<file path="src/rtl/fetch_stage.sv">
// ---------------------------------------------------------------------------
// fetch_stage
//   Instruction fetch front end. It issues read requests to instruction
//   memory at the current PC and holds the PC until the memory acknowledges.
//   The returned word goes into a registered output slot toward decode. A
//   one-entry skid buffer catches a word that returns while decode is
//   stalled. A redirect (taken branch/jump) flushes the fetch path. A
//   request that is still outstanding when a redirect arrives is drained,
//   and its data is discarded.
//
// Ports
//   clk, reset           clock; asynchronous active-high reset
//   pc_i                 current PC from the PC register
//   pc_hold_o            1 = PC holds, 0 = PC loads its next value
//   imem_req_o           instruction-memory read request
//   imem_addr_o          instruction-memory read address
//   imem_ack_i           read data valid this cycle (qualified by imem_req_o)
//   imem_rdata_i         fetched instruction word
//   redirect_i           branch/jump taken; flush, PC loads target
//   id_stall_i           decode cannot accept (qualified by valid_o)
//   valid_o              output slot holds a fetched instruction
//   instr_o, pc_o,
//   pc_plus4_o           registered instruction, its address, address+4
// ---------------------------------------------------------------------------
module fetch_stage #(
   parameter int N_BITS = 32
) (
   input  logic              clk,
   input  logic              reset,
   input  logic [N_BITS-1:0] pc_i,
   output logic              pc_hold_o,
   output logic              imem_req_o,
   output logic [N_BITS-1:0] imem_addr_o,
   input  logic              imem_ack_i,
   input  logic [N_BITS-1:0] imem_rdata_i,
   input  logic              redirect_i,
   input  logic              id_stall_i,
   output logic              valid_o,
   output logic [N_BITS-1:0] instr_o,
   output logic [N_BITS-1:0] pc_o,
   output logic [N_BITS-1:0] pc_plus4_o
);

   localparam logic [1:0] S_IDLE  = 2'd0;
   localparam logic [1:0] S_REQ   = 2'd1;
   localparam logic [1:0] S_FULL  = 2'd2;
   localparam logic [1:0] S_DRAIN = 2'd3;

   logic [1:0]        state_q, state_d;
   logic [N_BITS-1:0] addr_q, addr_d;
   logic              valid_q, valid_d;
   logic [N_BITS-1:0] instr_q, instr_d;
   logic [N_BITS-1:0] pc_q, pc_d;
   logic [N_BITS-1:0] pc4_q, pc4_d;
   logic [N_BITS-1:0] skid_instr_q, skid_instr_d;
   logic [N_BITS-1:0] skid_pc_q, skid_pc_d;

   logic req_w, ack_w, slot_free_w;

   assign req_w       = (state_q == S_REQ) || (state_q == S_DRAIN);
   // An ack only counts while a request is actually on the bus.
   assign ack_w       = imem_ack_i && req_w;
   // The stall input only matters when the slot holds something.
   assign slot_free_w = !valid_q || !id_stall_i;

   assign imem_req_o  = req_w;
   // DRAIN replays the captured address; the PC has already moved on.
   assign imem_addr_o = (state_q == S_DRAIN) ? addr_q : pc_i;
   assign valid_o     = valid_q;
   assign instr_o     = instr_q;
   assign pc_o        = pc_q;
   assign pc_plus4_o  = pc4_q;

   always_comb begin
      state_d      = state_q;
      addr_d       = addr_q;
      valid_d      = valid_q;
      instr_d      = instr_q;
      pc_d         = pc_q;
      pc4_d        = pc4_q;
      skid_instr_d = skid_instr_q;
      skid_pc_d    = skid_pc_q;
      pc_hold_o    = 1'b1;

      // Decode consumed the slot and nothing new arrives: empty it.
      if (valid_q && !id_stall_i) valid_d = 1'b0;

      case (state_q)
         S_IDLE: state_d = S_REQ;

         S_REQ: begin
            addr_d = pc_i;
            if (redirect_i) begin
               pc_hold_o = 1'b0;
               valid_d   = 1'b0;
               // Without an ack the memory still owes us a word.
               state_d   = ack_w ? S_REQ : S_DRAIN;
            end else if (ack_w) begin
               pc_hold_o = 1'b0;
               if (slot_free_w) begin
                  instr_d = imem_rdata_i;
                  pc_d    = pc_i;
                  pc4_d   = pc_i + N_BITS'(4);
                  valid_d = 1'b1;
               end else begin
                  skid_instr_d = imem_rdata_i;
                  skid_pc_d    = pc_i;
                  state_d      = S_FULL;
               end
            end
         end

         S_FULL: begin
            if (redirect_i) begin
               pc_hold_o = 1'b0;
               valid_d   = 1'b0;
               state_d   = S_REQ;
            end else if (!id_stall_i) begin
               instr_d = skid_instr_q;
               pc_d    = skid_pc_q;
               pc4_d   = skid_pc_q + N_BITS'(4);
               valid_d = 1'b1;
               state_d = S_REQ;
            end
         end

         default: begin // S_DRAIN
            if (redirect_i) begin
               pc_hold_o = 1'b0;
               valid_d   = 1'b0;
            end else if (ack_w) begin
               state_d = S_REQ;
            end
         end
      endcase
   end

   always_ff @(posedge clk or posedge reset) begin
      if (reset) begin
         state_q      <= S_IDLE;
         addr_q       <= '0;
         valid_q      <= 1'b0;
         instr_q      <= '0;
         pc_q         <= '0;
         pc4_q        <= '0;
         skid_instr_q <= '0;
         skid_pc_q    <= '0;
      end else begin
         state_q      <= state_d;
         addr_q       <= addr_d;
         valid_q      <= valid_d;
         instr_q      <= instr_d;
         pc_q         <= pc_d;
         pc4_q        <= pc4_d;
         skid_instr_q <= skid_instr_d;
         skid_pc_q    <= skid_pc_d;
      end
   end

endmodule

</file>
<file path="config.mk">
export PLATFORM = asap7
export DESIGN_NAME = fetch_stage
export DESIGN_NICKNAME = d
export VERILOG_FILES = /design/src/rtl/fetch_stage.sv
export SDC_FILE = /design/constraint.sdc
export NUM_CORES = 1
export LEC_CHECK = 0
export ABC_AREA = 1
export BUFFER_PORTS_ARGS = -buffer_cell BUFx2_ASAP7_75t_R
export CAP_MARGIN = 20
export CORE_ASPECT_RATIO = 1.2
export CORE_MARGIN = 1
export CORE_UTILIZATION = 30
export CORNER = WC
export CTS_BUF_LIST = BUFx4_ASAP7_75t_R
export DETAILED_ROUTE_END_ITERATION = 7
export PLACE_DENSITY_LB_ADDON = 0.3
export SETUP_SLACK_MARGIN = 15.0
export SLEW_MARGIN = 20
export SYNTH_ARGS = -nofsm -noshare
export SYNTH_HDL_FRONTEND = slang
export SYNTH_SLANG_ARGS = --single-unit
</file>
<file path="constraint.sdc">
# times in ps, capacitances in fF
create_clock -name clk -period 2830 [get_ports clk]
set_input_delay 566 -clock clk [delete_from_list [all_inputs] [get_ports clk]]
set_output_delay 566 -clock clk [all_outputs]
set_load 2 [all_outputs]
</file>
==> reports/results.txt <==
The category of the worst setup path capture point was an output pin. The tools report the combined global-route utilization of all metal layers as 0.0752. The tools report the number of buffers inserted to repair setup after CTS as 0.

The worst path required time came out at 2264 ps. CTS built an H-tree with a depth of 4. Gate count of the mapped netlist: 1158. STA puts the critical path data arrival time at 732 ps. M4 wire length: 258 um. For this block, wires on M2 add up to 1.67 mm. For the worst hold margin, the log shows 84.7 ps.

Entering global routing, the biggest net connects 71 pins. The logs give 0 for the number of hold-slack violations in the final timing report and 1532 ps for the worst-case setup margin in the final layout. The run finished with clean final reports. Buffer and inverter count on the worst path: 3. The final worst-path cycle share is 0.459. Dividing the detail-routed via count by the number of cells gives 6.47. The number of buffers added to fix hold violations after cts is 0, and the highest cell delay on the worst timing path is 39 ps. After layout, the design draws a total of 0.000335 W. The filler cells instantiated in the layout total 2657.

The worst register-to-register path begins at state_q[1]. The top-level port count is 200, and the number of remaining DRC errors is 0. Clock tree root driver cell: BUFx4_ASAP7_75t_R. The worst setup path category was in -> out. The worst-case IR drop observed on VDD is 510 uV. The final estimated routing congestion in global placement was 0.543.

The number of standard-cell rows in the floorplan is 93. Initial core utilization: 0.302. Across the run, the number of max-cap violations was 0. The proportion of layout cells with a drive suffix above 1 is 0.230, and the area of the die is 626 um^2.

The area inside the core boundary is 526 um^2, and the achievable frequency is 770 MHz. Counting stages on the worst path, the most repeated cell is BUFx2_ASAP7_75t_R. The area of the mapped netlist was 159 um^2.

In this run the power density over the cells is 1800 nW/um^2. The synthesized netlist contains 36 unique library cells. The worst min-delay path class was reg -> reg.

In this run, the number of DRC markers left after iteration 0 of detailed routing was 244. The count of TritonRoute iterations in the first routing pass is 3, and the maximum fanout count along the critical path is 6. Input and output buffers added on the ports amount to 199. For the worst-skew pair, the clock arrives at the later sink with an insertion delay of 128 ps. The tools report the final design utilization as 0.353. The final-report setup violation count was 0; the horizontal die dimension was 23.0 um.

Clock transition at the registers of the reported paths: 45 ps. Total count of max-transition violations in the final report: 0. The warning count from the yosys run is 1, and the length of routed M3 wiring is 1.73 mm. The worst max-slew margin expressed relative to the limit came out at 0.234. The remaining number of nets flagged by the antenna check after routing is 0.

Dividing the detail-routed wire length by the instance count gives 2.23 um. The slowest stage of the critical path belongs to the cell AO21x1_ASAP7_75t_R. In this design, the largest share of critical-path delay is due to buffers and inverters. The repair_antennas step left the layout with diodes totalling 0.

In the final design database the tool counted 1585 nets. The logs give 3.82 mm for the overall routed net length and 0 for the quantity of gates resized following cts. The tools report the first-pass GRT wire length as 5.81 mm. For the final routed database, the setup TNS stands at 0 ps. Detailed placement ended at an HPWL of 2.76 mm. On the final layout, the worst clock skew is 9.38 ps. In this run the static leakage power is 1580 nW. Setup repair after global routing left no endpoint under its margin.

The via count of the first global-routing pass is 10100, and the post-synthesis area per instance is 0.137 um^2. The logs give 11100 for the detailed-route via count and 193 for the number of sinks driven by the clock tree. The tools report the launching instance or port of the critical path as redirect_i. The die extent in y was 27.2 um; the final period demand of the worst path was 1298 ps. The part of the Yosys area used for sequential elements was 0.460; the register bit total from synthesis was 193. No sink is reached through more buffers than the 2 on the longest clock path.

TritonCTS built the clock tree. The total overflow left after global routing is 0. Traced cell by cell, the critical path runs through BUFx2 > INVx1 > AO21x1 > AND2x2 > BUFx2.

For the CTS buffer count, the log shows 17. The measured slew at the worst slew-check pin is 245 ps. The worst hold path begins at pc_plus4_o[6].

From synthesis to final layout, the design area changed by 16.8%. Critical path startpoint category: an input port. Before CTS, the worst setup slack after placement is 1531 ps.
[synth_stat cells, drive strengths merged]
library cell | n | area [um^2]
AND2 | 24 | 2.27
AND3 | 4 | 0.365
AO21 | 216 | 18.9
AOI21 | 8 | 0.933
AOI211 | 1 | 0.175
AOI22 | 2 | 0.292
BUF | 69 | 6.68
DFFASRHQN | 193 | 73.2
INV | 142 | 6.34
NAND2 | 135 | 12.7
NAND3 | 9 | 1.57
NOR2 | 227 | 20.3
NOR3 | 2 | 0.321
OA21 | 4 | 0.408
OA211 | 36 | 4.20
OA22 | 1 | 0.146
OAI21 | 66 | 7.70
OAI22 | 3 | 0.437
OR2 | 2 | 0.175
OR3 | 5 | 0.437
TIEHI | 1 | 0.0437
XNOR2 | 1 | 0.160
XOR2 | 7 | 1.17
[routing by layer]
layer  track usage  share of wire  up-vias
M6               0              0        0
M4          0.0288          0.068      126
M5          0.0230          0.042        0
M2           0.182           0.44     6279
M7               0              0        -
M3           0.137           0.45      495
M1               -              -     4189
[cell usage in the layout, fill, tap and decap left out, types with 2 or more instances in the layout]
master | netlist | routed
DFFASRHQNx1_ASAP7_75t_R | 193 | 193
OA21x2_ASAP7_75t_R | 4 | 4
OAI21x1_ASAP7_75t_R | 66 | 66
AOI21x1_ASAP7_75t_R | 8 | 8
XOR2x2_ASAP7_75t_R | 4 | 4
INVx4_ASAP7_75t_R | 1 | 5
INVx2_ASAP7_75t_R | 2 | 5
OA211x2_ASAP7_75t_R | 36 | 36
BUFx3_ASAP7_75t_R | 4 | 3
NOR2x1_ASAP7_75t_R | 219 | 219
AND3x1_ASAP7_75t_R | 3 | 3
OAI22x1_ASAP7_75t_R | 3 | 3
BUFx5_ASAP7_75t_R | 0 | 5
NAND2x1_ASAP7_75t_R | 120 | 120
INVx5_ASAP7_75t_R | 1 | 5
BUFx4_ASAP7_75t_R | 0 | 18
AOI22x1_ASAP7_75t_R | 2 | 2
NOR3x1_ASAP7_75t_R | 2 | 2
OR3x1_ASAP7_75t_R | 5 | 5
AND2x2_ASAP7_75t_R | 21 | 21
OR2x2_ASAP7_75t_R | 2 | 2
AND2x4_ASAP7_75t_R | 3 | 3
TIEHIx1_ASAP7_75t_R | 1 | 193
INVx3_ASAP7_75t_R | 0 | 4
NAND2x2_ASAP7_75t_R | 15 | 15
XOR2x1_ASAP7_75t_R | 3 | 3
AO21x1_ASAP7_75t_R | 216 | 216
NOR2x2_ASAP7_75t_R | 8 | 8
BUFx2_ASAP7_75t_R | 54 | 205
NAND3x1_ASAP7_75t_R | 8 | 8
INVx1_ASAP7_75t_R | 138 | 136
[cell families after synthesis]
logic type | count (synthesis) | synth area share
buffers and inverters | 211 | 0.0819
AOI/OAI and AO/OA | 337 | 0.209
DFF | 193 | 0.460
and+or+nand+nor | 408 | 0.240
other | 1 | 0.000275
xor gates and xnor gates | 8 | 0.00835
[through the flow]
stage / instances / area (um^2)
detailed placement: 1680 / 182
global placement: 1680 / 182
finish: 1715 / 186
CTS: 1712 / 185
global route: 1715 / 186
floorplan: 1350 / 167
[sequential cells by signal, summed over array words and instances, names as in the netlist]
| name | count |
|---|---|
| skid_pc_q | 32 |
| pc_plus4_o | 30 |
| instr_o | 32 |
| valid_o | 1 |
| state_q | 2 |
| addr_q | 32 |
| skid_instr_q | 32 |
| pc_o | 32 |
[area by class of cell]
| type | count | area, um^2 | area share |
|---|---|---|---|
| clock inverter | 14 | 1.15 | 0.00621 |
| sequential | 193 | 73.2 | 0.394 |
| inverter | 142 | 6.44 | 0.0347 |
| multi-input combinational | 753 | 72.7 | 0.392 |
| tie | 193 | 8.44 | 0.0455 |
| tap | 186 | 5.42 | 0.0292 |
| timing repair buffer | 216 | 16.5 | 0.0887 |
| clock buffer | 18 | 1.84 | 0.00990 |
[report_power, final]
| part | internal [W] | switching, W | total, W | leakage, nW |
|---|---|---|---|---|
| logic | 0.0000731 | 0.0000942 | 0.000168 | 1060 |
| registers | 0.000111 | 0.0000209 | 0.000132 | 474 |
| clock network | 0.0000108 | 0.0000232 | 0.0000341 | 47.7 |
[final timing paths]
check | slack (ps) | endpoint | depth (start not counted)
worst max-delay path | 1532 | pc_hold_o | 5
worst min-delay path | 85 | pc_plus4_o[6] | 1
worst max register to register | 1874 | pc_plus4_o[13] | 11
worst min register to register | 85 | pc_plus4_o[6] | 1
max in group asynchronous | 2004 | instr_o[3] | 4
min in group asynchronous | 473 | pc_o[16] | 2
Power figures use the tool's default switching activity.
